### config.mk
export PLATFORM = asap7
export DESIGN_NAME = lookup_table_controller
export DESIGN_NICKNAME = d
export VERILOG_FILES = /design/src/rtl/lookup_table_controller.sv
export SDC_FILE = /design/constraint.sdc
export NUM_CORES = 1
export LEC_CHECK = 0
export BUFFER_PORTS_ARGS = -buffer_cell BUFx2_ASAP7_75t_R
export CAP_MARGIN = 20
export CORE_MARGIN = 1
export CORE_UTILIZATION = 43
export CORNER = TC
export DETAILED_ROUTE_END_ITERATION = 12
export HOLD_SLACK_MARGIN = 12.0
export PLACE_DENSITY = 0.89
export SYNTH_ARGS = -nofsm -noshare
export SYNTH_HDL_FRONTEND = slang
export SYNTH_SLANG_ARGS = --single-unit
### constraint.sdc
# times in ps, capacitances in fF
create_clock -name aclk -period 320 [get_ports aclk]
set_input_delay 64 -clock aclk [delete_from_list [all_inputs] [get_ports aclk]]
set_output_delay 64 -clock aclk [all_outputs]
set_load 1 [all_outputs]
### src/rtl/lookup_table_controller.sv
// lookup_table_controller: shares one lookup table between lookup traffic and table reloads.
// Optional LUT_CTRL_BLOCK_UNLOADED_EN stalls lookups until the first complete load.
module lookup_table_controller #(
  parameter int TDATA_WIDTH   = 32,
  parameter int ADDRESS_WIDTH = 8,
  parameter int TABLE_DEPTH   = 256,
  parameter int DRAIN_CYCLES  = 2
) (
  input  logic                     aclk,
  input  logic                     aresetn,
  output logic                     s_lookup_tready,
  input  logic [ADDRESS_WIDTH-1:0] s_lookup_tdata,
  input  logic                     s_lookup_tlast,
  input  logic                     s_lookup_tvalid,
  input  logic                     m_lookup_tready,
  output logic [ADDRESS_WIDTH-1:0] m_lookup_tdata,
  output logic                     m_lookup_tlast,
  output logic                     m_lookup_tvalid,
  output logic                     s_load_tready,
  input  logic [TDATA_WIDTH-1:0]   s_load_tdata,
  input  logic                     s_load_tlast,
  input  logic                     s_load_tvalid,
  input  logic                     m_load_tready,
  output logic [TDATA_WIDTH-1:0]   m_load_tdata,
  output logic                     m_load_tlast,
  output logic                     m_load_tvalid,
  output logic                     table_valid,
  output logic                     load_error,
  output logic [ADDRESS_WIDTH:0]   load_count
);
  typedef enum logic [2:0] {IDLE, DRAIN, LOAD, FLUSH, DONE} state_t;
  localparam int DW = DRAIN_CYCLES > 1 ? $clog2(DRAIN_CYCLES) : 1;
  localparam logic [ADDRESS_WIDTH:0] LAST = (ADDRESS_WIDTH+1)'(TABLE_DEPTH - 1);
  localparam logic [DW-1:0] DRAIN_END = DW'(DRAIN_CYCLES - 1);
  state_t state_q, state_d;
  logic in_packet_q, in_packet_d, table_valid_q, table_valid_d;
  logic load_error_q, load_error_d, short_q, short_d;
  logic [ADDRESS_WIDTH:0] load_count_q, load_count_d;
  logic [DW-1:0] drain_q, drain_d;
  logic gate, lk_pass, ld_pass, lk_acc, ld_acc, at_last;
`ifdef LUT_CTRL_BLOCK_UNLOADED_EN
  assign gate = table_valid_q;
`else
  assign gate = 1'b1;
`endif
  assign table_valid = table_valid_q;
  assign load_error  = load_error_q;
  assign load_count  = load_count_q;
  // Handshake outputs are forced low while aresetn is asserted so reset values hold immediately.
  always_comb begin
    lk_pass = aresetn && state_q == IDLE && gate;
    ld_pass = aresetn && state_q == LOAD;
    m_lookup_tvalid = lk_pass & s_lookup_tvalid;
    s_lookup_tready = lk_pass & m_lookup_tready;
    m_lookup_tdata = s_lookup_tdata;
    m_lookup_tlast = s_lookup_tlast;
    m_load_tvalid = ld_pass & s_load_tvalid;
    s_load_tready = ld_pass ? m_load_tready : (aresetn && state_q == FLUSH);
    m_load_tdata = s_load_tdata;
    at_last = load_count_q == LAST;
    m_load_tlast = at_last | s_load_tlast;
    lk_acc = m_lookup_tvalid & m_lookup_tready;
    ld_acc = s_load_tvalid & s_load_tready;
    state_d = state_q;
    in_packet_d = lk_acc ? !s_lookup_tlast : in_packet_q;
    drain_d = '0;
    load_count_d = load_count_q;
    load_error_d = load_error_q;
    table_valid_d = table_valid_q;
    short_d = short_q;
    case (state_q)
      // Leave only between packets and never while a lookup beat is stalled mid-handshake.
      IDLE: if (s_load_tvalid && ((!in_packet_q && !(m_lookup_tvalid && !m_lookup_tready)) || (lk_acc && s_lookup_tlast)))
        state_d = DRAIN;
      DRAIN: begin
        drain_d = drain_q + 1'b1;
        if (drain_q == DRAIN_END) begin
          state_d = LOAD;
          load_count_d = '0;
          load_error_d = 1'b0;
          short_d = 1'b0;
        end
      end
      LOAD: if (ld_acc) begin
        load_count_d = load_count_q + 1'b1;
        if (at_last) begin
          state_d = s_load_tlast ? DONE : FLUSH;
          load_error_d = !s_load_tlast;
        end else if (s_load_tlast) begin
          state_d = DONE;
          load_error_d = 1'b1;
          short_d = 1'b1;
        end
      end
      FLUSH: if (ld_acc && s_load_tlast) state_d = DONE;
      DONE: begin
        state_d = IDLE;
        table_valid_d = table_valid_q | !short_q;
      end
      default: state_d = IDLE;
    endcase
  end
  always_ff @(posedge aclk or negedge aresetn)
    if (!aresetn) begin
      state_q <= IDLE;
      in_packet_q <= 1'b0;
      table_valid_q <= 1'b0;
      load_error_q <= 1'b0;
      short_q <= 1'b0;
      load_count_q <= '0;
      drain_q <= '0;
    end else begin
      state_q <= state_d;
      in_packet_q <= in_packet_d;
      table_valid_q <= table_valid_d;
      load_error_q <= load_error_d;
      short_q <= short_d;
      load_count_q <= load_count_d;
      drain_q <= drain_d;
    end
endmodule

==> results of run 1 <==
cells in the mapped netlist, types with 2 or more instances:
| cell type | instances | area, um^2 |
|---|---|---|
| BUFx2 | 44 | 3.21 |
| INVx1 | 23 | 1.01 |
| DFFASRHQNx1 | 17 | 6.44 |
| AND3x1 | 8 | 0.700 |
| AO21x1 | 8 | 0.700 |
| OR3x1 | 8 | 0.700 |
| NAND2x1 | 6 | 0.525 |
| AND4x1 | 5 | 0.510 |
| AOI21x1 | 5 | 0.583 |
| OAI21x1 | 5 | 0.583 |
| OR4x1 | 4 | 0.408 |
| OA211x2 | 3 | 0.350 |
| OA21x2 | 3 | 0.306 |
| XNOR2x2 | 3 | 0.481 |
| AND2x2 | 2 | 0.175 |
| NOR2x1 | 2 | 0.175 |
| OR2x2 | 2 | 0.175 |
worst max-delay path: cells and delay by family (launching register included):
family                 cells  cell delay, ps
and+or+nand+nor            3             124
buffers and inverters      1              19
DFF                        1              66
area by class of cell:
type / instances / share of cell area (%)
clock buffer: 4 / 1.42
timing repair buffer: 36 / 13.7
multi-input combinational: 73 / 38.2
tie: 17 / 3.62
inverter: 23 / 4.90
tap: 48 / 6.81
sequential: 17 / 31.4
per-stage QoR:
| step | instance area [um^2] | power (W) |
|---|---|---|
| detailed placement | 20.0 | 0.000300 |
| CTS | 20.5 | 0.000333 |
| global placement | 20.0 | 0.000297 |
| global route | 20.5 | 0.000347 |
| finish | 20.5 | 0.000333 |
| floorplan | 19.2 | 0.000264 |
sequential cells by signal, indices dropped and copies added (netlist names):
name,flops
short_q,1
load_error,1
drain_q,1
in_packet_q,1
table_valid,1
load_count,9
state_q,3
final timing paths:
path | start | to | slack (ps) | depth (start not counted)
setup / recovery | load_count[0] | m_load_tlast | 2 | 4
hold / removal | aresetn | state_q[1] | 26 | 2
setup reg to reg | state_q[2] | load_count[2] | 45 | 5
hold reg to reg | table_valid | table_valid | 55 | 1
max in group asynchronous | aresetn | load_count[3] | 272 | 2
min in group aclk | m_lookup_tready | in_packet_q | 44 | 3
cell families (layout without fill, tap and decap cells):
logic type | count (synthesis) | after routing | synth area share, %
xor gates and xnor gates | 3 | 3 | 2.59
DFF | 17 | 17 | 34.7
AOI/OAI and AO/OA | 27 | 27 | 16.4
other | 1 | 17 | 0.236
buffers and inverters | 67 | 63 | 22.7
and+or+nand+nor | 43 | 43 | 23.3
where the power goes:
part | internal [W] | switching (W)
Sequential | 0.0000888 | 0.0000194
Clock | 0.0000128 | 0.0000199
Combinational | 0.0000910 | 0.000101
layout by cell type (no fill, tap or decap), drive strengths merged:
cell type	n
AND4	5
BUF	40
XNOR2	3
OR3	8
NAND2	7
DFFASRHQN	17
INV	23
AND3	8
TIEHI	17
OR2	2
AO22	1
NAND3	1
AND2	2
AOI22	1
AND5	2
OAI21	5
AO211	1
OR5	2
AOI21	5
NOR2	2
OA211	3
OA21	3
AO21	8
OR4	4
routing by layer:
layer / wire length (um) / vias to the layer above
M3: 154 / 75
M6: 1 / 0
M7: 0 / -
M4: 33 / 91
M1: - / 492
M2: 106 / 657
M5: 35 / 12
repair_timing:
| action | CTS | global route |
|---|---|---|
| pin swaps | 2 | 0 |
| resized for setup | 0 | 1 |
| endpoints found under the setup margin | 1 | 1 |
| setup buffers | 3 | 0 |
==> impl_metrics.toml, run 1 <==
[synth]
yosysUniqueCellTypes = 27
netlist_area_um2 = 18.5
yosys_warnings = 1
avgSynthCellArea_um2 = 0.117
ys_seq_area_share_pct = 34.7
async_flop_share_pct = 100
ys_ff_latch = 17
postSynthCellCount = 158
synth-main-ff-cell = "DFFASRHQNx1"

[layout]
syn_to_final_growth_pct = 10.8
fillers = 220
ff_latch_area_um2 = 6.44
multiInputGateArea_um2 = 7.84
drive_above_1_share_pct = 33.5
layout.cells.non_filler = 218
diodes = 0
nets = 219
utilization_pct = 48.5

[timing]
finalCritPeriodShare_pct = 99.3
setup_tns_ps = 0
slew_headroom_pct = 78.0
max_freq_mhz = 3150
worst_pin_slew_ps = 70.3
finalMaxSlewViolations = 0
finClkSkew_ps = 3.55
setup_viol = 0
setup_ws_ps = 2.17
rsz0062_at_grt = "yes"
hold_viol_final = 0
period_minus_slack_ps = 318
whs_ps = 26.5

[floorplanning]
die_area_um2 = 73.4
die_w_um = 8.57
rows = 24
num_io_pins = 105
die_h_um = 8.57
initial_core_util_pct = 43.8
core_area_um2 = 42.3

[place]
placed_cells = 211
portBuffers = 24
routabilityCongestion = 0.483
post-place-ws_ps = 31.0
dp_hpwl_um = 271

[pwr]
p_per_area_nw_per_um2 = 16200
peakVddDrop_mv = 2.80
leakagePower_nw = 14.5

[global_route]
grt-busiest-layer = "M2"
grt_max_degree = 15
track_usage_pct = 5.78
gr-usage-m3_pct = 10.4
grt_overflow_total = 0
grt_pass1_wl_um = 552
grt_pass1_vias = 1233
use_m4_pct = 2.47
grt_use_m2_pct = 11.6

[run]
drv_cap = 0

[critical_path]
critPathRequiredTime_ps = 256
cp_max_fo = 2
worstSetupEndpointType = "output pin"
worstPathArrival_ps = 254
crit_path_cell_trace = "OR5x1 > OR5x2 > NAND2x1 > BUFx3"
worstSetupStartpointType = "flop"
critPathKind = "flop to output pin"
max_stage_delay_ps = 66
crit_slowest_cell = "DFFASRHQNx1"

[clocking]
clock_sinks = 17
cts_made_buffers = 3
clk_path_buf_depth = 2
clk_pin_slew_worst_paths_ps = 30
cts_htree_levels = 1
ctsHoldBuffers = 0
cts_tree = "done"
clk_latency_ps = 45
cts.root.buffer_cell = "BUFx2"

[detailed_routing]
first_pass_iters = 2
num_vias = 1327
wl_per_cell_um = 1.52
route.detailed.drc = 0
finalWirelength_um = 331
viasPerCell = 6.09
antenna_left = 0
drt_first_iter_violations = 42

[run_status]
outcome = "completed"

[min_path]
hp-class = "input port to asynchronous set/reset pin"
(Power assumes the default switching activity.)
==> run 2, diff against run 1 <==
Settings changed: ABC_AREA from default to 1, CORE_UTILIZATION 43 to 45, PLACE_DENSITY 0.89 to 0.88.
==> run 2 against run 1 <==
  * Cell area increased by 20%
  * Largest power group unchanged
  * Via count rose by 9.3%
  * Synthesized area is 22% higher
  * Critical endpoint is now s_lookup_tready
  * Power increased by 11%
==> impl_metrics.toml, run 2 <==
[critical_path]
cp_max_fo = 4
reg2reg_from = "state_q[1]"
critPathRequiredTime_ps = 256
crit_start = "state_q[1]"
worstSetupStartpointType = "flop"
worstPathArrival_ps = 247
r2r.worst_path.cells = 8
critPathKind = "flop to output pin"
worstSetupEndpointType = "output pin"

[global_route]
grt_max_degree = 17
grt_overflow_total = 0
grt_pass1_vias = 1366
track_usage_pct = 5.86
grt_pass1_wl_um = 612

[synth]
netlist_area_um2 = 22.6
synth_top_cell_area_share_pct = 28.5
synth_commonest_cells = "42 x BUFx2, 24 x INVx1, 17 x DFFASRHQNx1, 14 x AOI21x1"
synth_compound_area_share_pct = 20.4
synth-main-ff-cell = "DFFASRHQNx1"
ys_ff_latch = 17
ys_seq_area_share_pct = 28.5
synthSimpleGateAreaFrac_pct = 25.9
synth_xor_area_share_pct = 2.13
async_flop_share_pct = 100
yosys_warnings = 1
postSynthCellCount = 185
synth_area_leaders = "DFFASRHQNx1 29%, BUFx2 14%, AOI21x1 7.2%, OAI21x1 6.2%, INVx1 4.6%"
yosysUniqueCellTypes = 29
synth_largest_area_cell = "DFFASRHQNx1"
avgSynthCellArea_um2 = 0.122
synth_comb_area_leader = "simple AND/OR/NAND/NOR gates"
synth_most_common_cell = "BUFx2"
yosys.area_share.adder_pct = 0

[layout]
fillers = 233
utilization_pct = 51.9
drive_above_1_share_pct = 38.9
syn_to_final_growth_pct = 8.84
final_common_cell = "BUFx2"
nets = 247
ff_latch_area_um2 = 6.44
layout_common_cells = "29 x BUFx2, 24 x INVx1, 17 x DFFASRHQNx1, 17 x TIEHIx1, 14 x AOI21x1"
multiInputGateArea_um2 = 11.1
largest_register_ff_count = 9
stdcell_area_um2 = 24.6
diodes = 0

[detailed_routing]
drt-m2-wl_um = 123
drt_first_iter_violations = 10
antenna_left = 0
num_vias = 1450
first_pass_iters = 2
wl_m4_um = 37
finalWirelength_um = 363
wl_per_cell_um = 1.46
route.detailed.drc = 0
wl_m3_um = 182
viasPerCell = 5.85

[pwr]
p_per_area_nw_per_um2 = 15100
p_int_w = 0.000190
p_sw_share_pct = 48.9
p_switching_w = 0.000181
comb_power_share_pct = 66.7
seqPwrFrac_pct = 24.6
leakagePower_nw = 18.2
peakVddDrop_mv = 3.64
p_clk_share_pct = 8.7

[floorplanning]
rows = 25
core_area_um2 = 47.4
die_w_um = 9.09
die_area_um2 = 82.6
initial_core_util_pct = 47.7
num_io_pins = 105
die_h_um = 9.09

[timing]
setup_ws_ps = 8.53
finalMaxSlewViolations = 0
slew_headroom_pct = 78.4
finClkSkew_ps = 3.10
hold_viol_final = 0
rsz0062_at_grt = "no"
whs_ps = 25.5
worst_pin_slew_ps = 69.1
setup_tns_ps = 0
max_freq_mhz = 3210
period_minus_slack_ps = 311
setup_viol = 0
finalCritPeriodShare_pct = 97.3

[place]
portBuffers = 24
post-place-ws_ps = 22.9
place_area_um2 = 23.3
dp_hpwl_um = 284
routabilityCongestion = 0.517

[clocking]
clock_sinks = 17
cts.root.buffer_cell = "BUFx2"
clk_pin_slew_worst_paths_ps = 29
cts_htree_levels = 1
clk_latency_ps = 44
cts_tree = "done"
clk_path_buf_depth = 2
cts_made_buffers = 3

[run]
drv_cap = 0

[run_status]
outcome = "completed"

[min_path]
hp-class = "input port to asynchronous set/reset pin"
-- run 2: cell count changes after synthesis, moves of 7 or more --
| cell | delta |
|---|---|
| OR3x1 | -8 |
| OAI21x1 | +7 |
| AOI21x1 | +9 |
| NOR2x1 | +10 |
-- run 2: cell type report --
| type | instances | share of cell area [%] |
|---|---|---|
| Multi-Input combinational cell | 92 | 45.1 |
| Tap cell | 50 | 5.93 |
| Clock buffer | 4 | 1.19 |
| Sequential cell | 17 | 26.2 |
| Timing Repair Buffer | 39 | 12.9 |
| Tie cell | 17 | 3.02 |
| Inverter | 29 | 5.75 |
-- run 2: path summary, 6_finish.rpt --
kind	slack, ps	end
setup / recovery	9	s_lookup_tready
hold / removal	26	in_packet_q
setup reg to reg	22	load_count[4]
hold reg to reg	58	load_error
max in group asynchronous	236	load_error
min in group aclk	52	in_packet_q
-- run 2: per-layer routing --
| layer | vias to the layer above | share of wire (%) | global-route usage [%] |
|---|---|---|---|
| M1 | 545 | - | - |
| M2 | 735 | 34 | 12.3 |
| M3 | 81 | 50 | 12.1 |
| M4 | 75 | 10 | 2.17 |
| M5 | 14 | 5.0 | 1.30 |
| M6 | 0 | 0.28 | 0.842 |
| M7 | - | 0 | 0 |
-- run 2: logic make-up (layout without fill, tap and decap cells) --
logic type,after synthesis,count (layout)
AO/OA/AOI/OAI,41,41
flip-flops,17,17
AND/OR/NAND/NOR,48,48
XOR/XNOR,3,3
other,1,17
buffers and inverters,75,72
-- run 2: worst max-delay path, cell delays in order, from the launching register on --
cell and delay (ps):
DFFASRHQNx1 79, BUFx3 33, NAND3x2 27, NOR2x1 20, AND2x2 24, BUFx2 19
-- run 2: power groups by stage --
stage | Clock (W) | Combinational (W) | Sequential [W]
after floorplan | 0 | 0.000215 | 0.0000974
after global placement | 0 | 0.000220 | 0.0000994
after detailed placement | 0 | 0.000222 | 0.0000997
after CTS | 0.0000328 | 0.000248 | 0.0000910
after global routing | 0.0000339 | 0.000260 | 0.0000924
final | 0.0000323 | 0.000247 | 0.0000912
-- run 2: repair_timing --
action / 4_1_cts / 5_1_grt
setup buffers: 7 / 2
setup endpoints to repair: 3 / 2
endpoints found under the hold margin: 3 / 0
hold buffers: 1 / 0
resized for setup: 2 / 0
pin swaps: 0 / 1
-- run 2: through the flow --
step / instances / power [W]
after detailed placement: 235 / 0.000322
after CTS: 247 / 0.000372
after global placement: 235 / 0.000319
after global routing: 248 / 0.000387
after floorplan: 201 / 0.000312
final: 248 / 0.000371
==> run 3, diff against run 2 <==
Clock period 320 ps to 335 ps, I/O delays scaled along.
==> run 3 against run 2 <==
  * Die area did not move
  * Sequential power is 2% lower
  * First-iteration DRC count shrank 10%
  * Via count is 0.28% lower
  * Clock skew increased by 0.60 ps
  * Highest routed layer unchanged
  * Count of clock-buffer cells in the layout unchanged
  * Combinational power is 8.1% lower
  * Cell count fell by 1.6%
==> impl_metrics.toml, run 3 (synthesis results as in run 2) <==
[pwr]
peakVddDrop_mv = 3.45
p_per_area_nw_per_um2 = 14700
leakagePower_nw = 17.5

[critical_path]
r2r_slack_ps = 42
critPathRequiredTime_ps = 268
r2r.worst_path.cells = 9
worstSetupEndpointType = "output pin"
reg2reg_from = "state_q[0]"
critPathMostFrequentCell = "NOR2x2"
path_buf_inv = 1
critPathKind = "flop to output pin"
worstPathArrival_ps = 261
cp_max_fo = 4
cp_top_family = "simple AND/OR/NAND/NOR gates"
crit_path_cell_trace = "NOR2x2 > NAND2x2 > NOR2x2 > NAND3x2 > OAI21x1 > BUFx2"
crit_slowest_cell = "DFFASRHQNx1"
max_stage_delay_ps = 76
worstSetupStartpointType = "flop"
r2r_end = "load_count[4]"

[timing]
finalCritPeriodShare_pct = 98.0
setup_tns_ps = 0
hold_viol_final = 0
finClkSkew_ps = 3.70
setup_ws_ps = 6.71
finalMaxSlewViolations = 0
period_minus_slack_ps = 328
setup_viol = 0
worst_pin_slew_ps = 70.2
slew_headroom_pct = 78.1
max_freq_mhz = 3050

[detailed_routing]
antenna_left = 0
viasPerCell = 5.93
first_pass_iters = 2
finalWirelength_um = 365
drt_first_iter_violations = 9
wl_per_cell_um = 1.50
num_vias = 1446
route.detailed.drc = 0

[place]
routabilityCongestion = 0.515
placed_cells = 234
post-place-ws_ps = 31.7
portBuffers = 24
place_area_um2 = 23.2
dp_hpwl_um = 292

[layout]
stdcell_area_um2 = 24.3
ff_latch_area_um2 = 6.44
layout.cells.non_filler = 244
multiInputGateArea_um2 = 11.1
final_common_cell = "BUFx2"
drive_above_1_share_pct = 37.6
nets = 243
largest_register_ff_count = 9
layout_common_cells = "28 x BUFx2, 24 x INVx1, 17 x DFFASRHQNx1, 17 x TIEHIx1, 14 x AOI21x1"
diodes = 0
fillers = 251
syn_to_final_growth_pct = 7.61
utilization_pct = 51.3

[floorplanning]
die_area_um2 = 82.6
num_io_pins = 105
initial_core_util_pct = 47.7
die_h_um = 9.09
die_w_um = 9.09
core_area_um2 = 47.4
rows = 25

[clocking]
clk_pin_slew_worst_paths_ps = 32
cts.root.buffer_cell = "BUFx2"
cts_htree_levels = 1
clk_latency_ps = 45
clk_path_buf_depth = 2
cts_tree = "done"
clock_sinks = 17
cts_made_buffers = 3

[run_status]
outcome = "completed"

[global_route]
grt_pass1_vias = 1362
track_usage_pct = 5.64
grt_max_degree = 18
grt_overflow_total = 0
grt_pass1_wl_um = 587

[min_path]
hp-class = "input port to asynchronous set/reset pin"

[run]
drv_cap = 0
run 3: changes by cell type in the layout (fill, tap and decap cells not counted):
cell,change
BUFx2,-1
BUFx6f,-1
BUFx10,+1
BUFx3,-3
run 3: where the power goes:
part | total [W] | switching [W] | internal [W]
clock network | 0.0000418 | 0.0000201 | 0.0000217
registers | 0.0000893 | 0.0000183 | 0.0000710
logic | 0.000227 | 0.000135 | 0.0000924
total | 0.000358 | 0.000173 | 0.000185
run 3: metal layers:
layer | track usage [%] | wire length, um | part of all wire (%) | vias to the layer above
M1 | - | - | - | 536
M2 | 12.1 | 127 | 35 | 755
M3 | 11.3 | 178 | 49 | 64
M4 | 1.45 | 32 | 8.8 | 77
M5 | 2.16 | 25 | 6.8 | 14
M6 | 0.842 | 1 | 0.27 | 0
M7 | 0 | 0 | 0 | -
run 3: stage by stage:
stage / power (W) / hold WS [ps]
global route: 0.000374 / 25.2
CTS: 0.000351 / 25.8
global placement: 0.000303 / 57.6
floorplan: 0.000298 / 45.8
finish: 0.000358 / 25.9
detailed placement: 0.000306 / 57.0
run 3: how the worst max path moves through the flow:
stage | startpoint | end | slack (ps) | cells past startpoint
after floorplan | state_q[1] | load_count[5] | 42 | 9
after detailed placement | state_q[1] | load_count[5] | 32 | 7
after global routing | load_count[1] | m_load_tlast | -1 | 6
after global placement | state_q[1] | load_count[5] | 37 | 7
after CTS | state_q[0] | m_load_tvalid | 0.2 | 4
final | load_count[1] | m_load_tlast | 7 | 6
run 3: cell type report:
type	instances	area share, %
Sequential cell	17	26.5
Multi-Input combinational cell	92	45.6
Tap cell	50	6.00
Clock buffer	4	1.74
Timing Repair Buffer	35	11.3
Inverter	29	5.82
Tie cell	17	3.06
run 3: repair_timing:
item                                    4_1_cts  5_1_grt
hold buffers                                  1        0
hold endpoints to repair                      2        0
gates resized for setup                       1        1
pin swaps                                     0        2
setup buffers                                 2        3
endpoints found under the setup margin        2        2
run 3: worst reg2reg max path, stage by stage, from the launching register on:
cell	delay [ps]
DFFASRHQNx1	79
BUFx3	29
INVx2	10
AND3x4	29
AND2x4	24
INVx2	14
NAND3x2	31
NOR2x1	24
AOI21x1	15
AND2x2	22
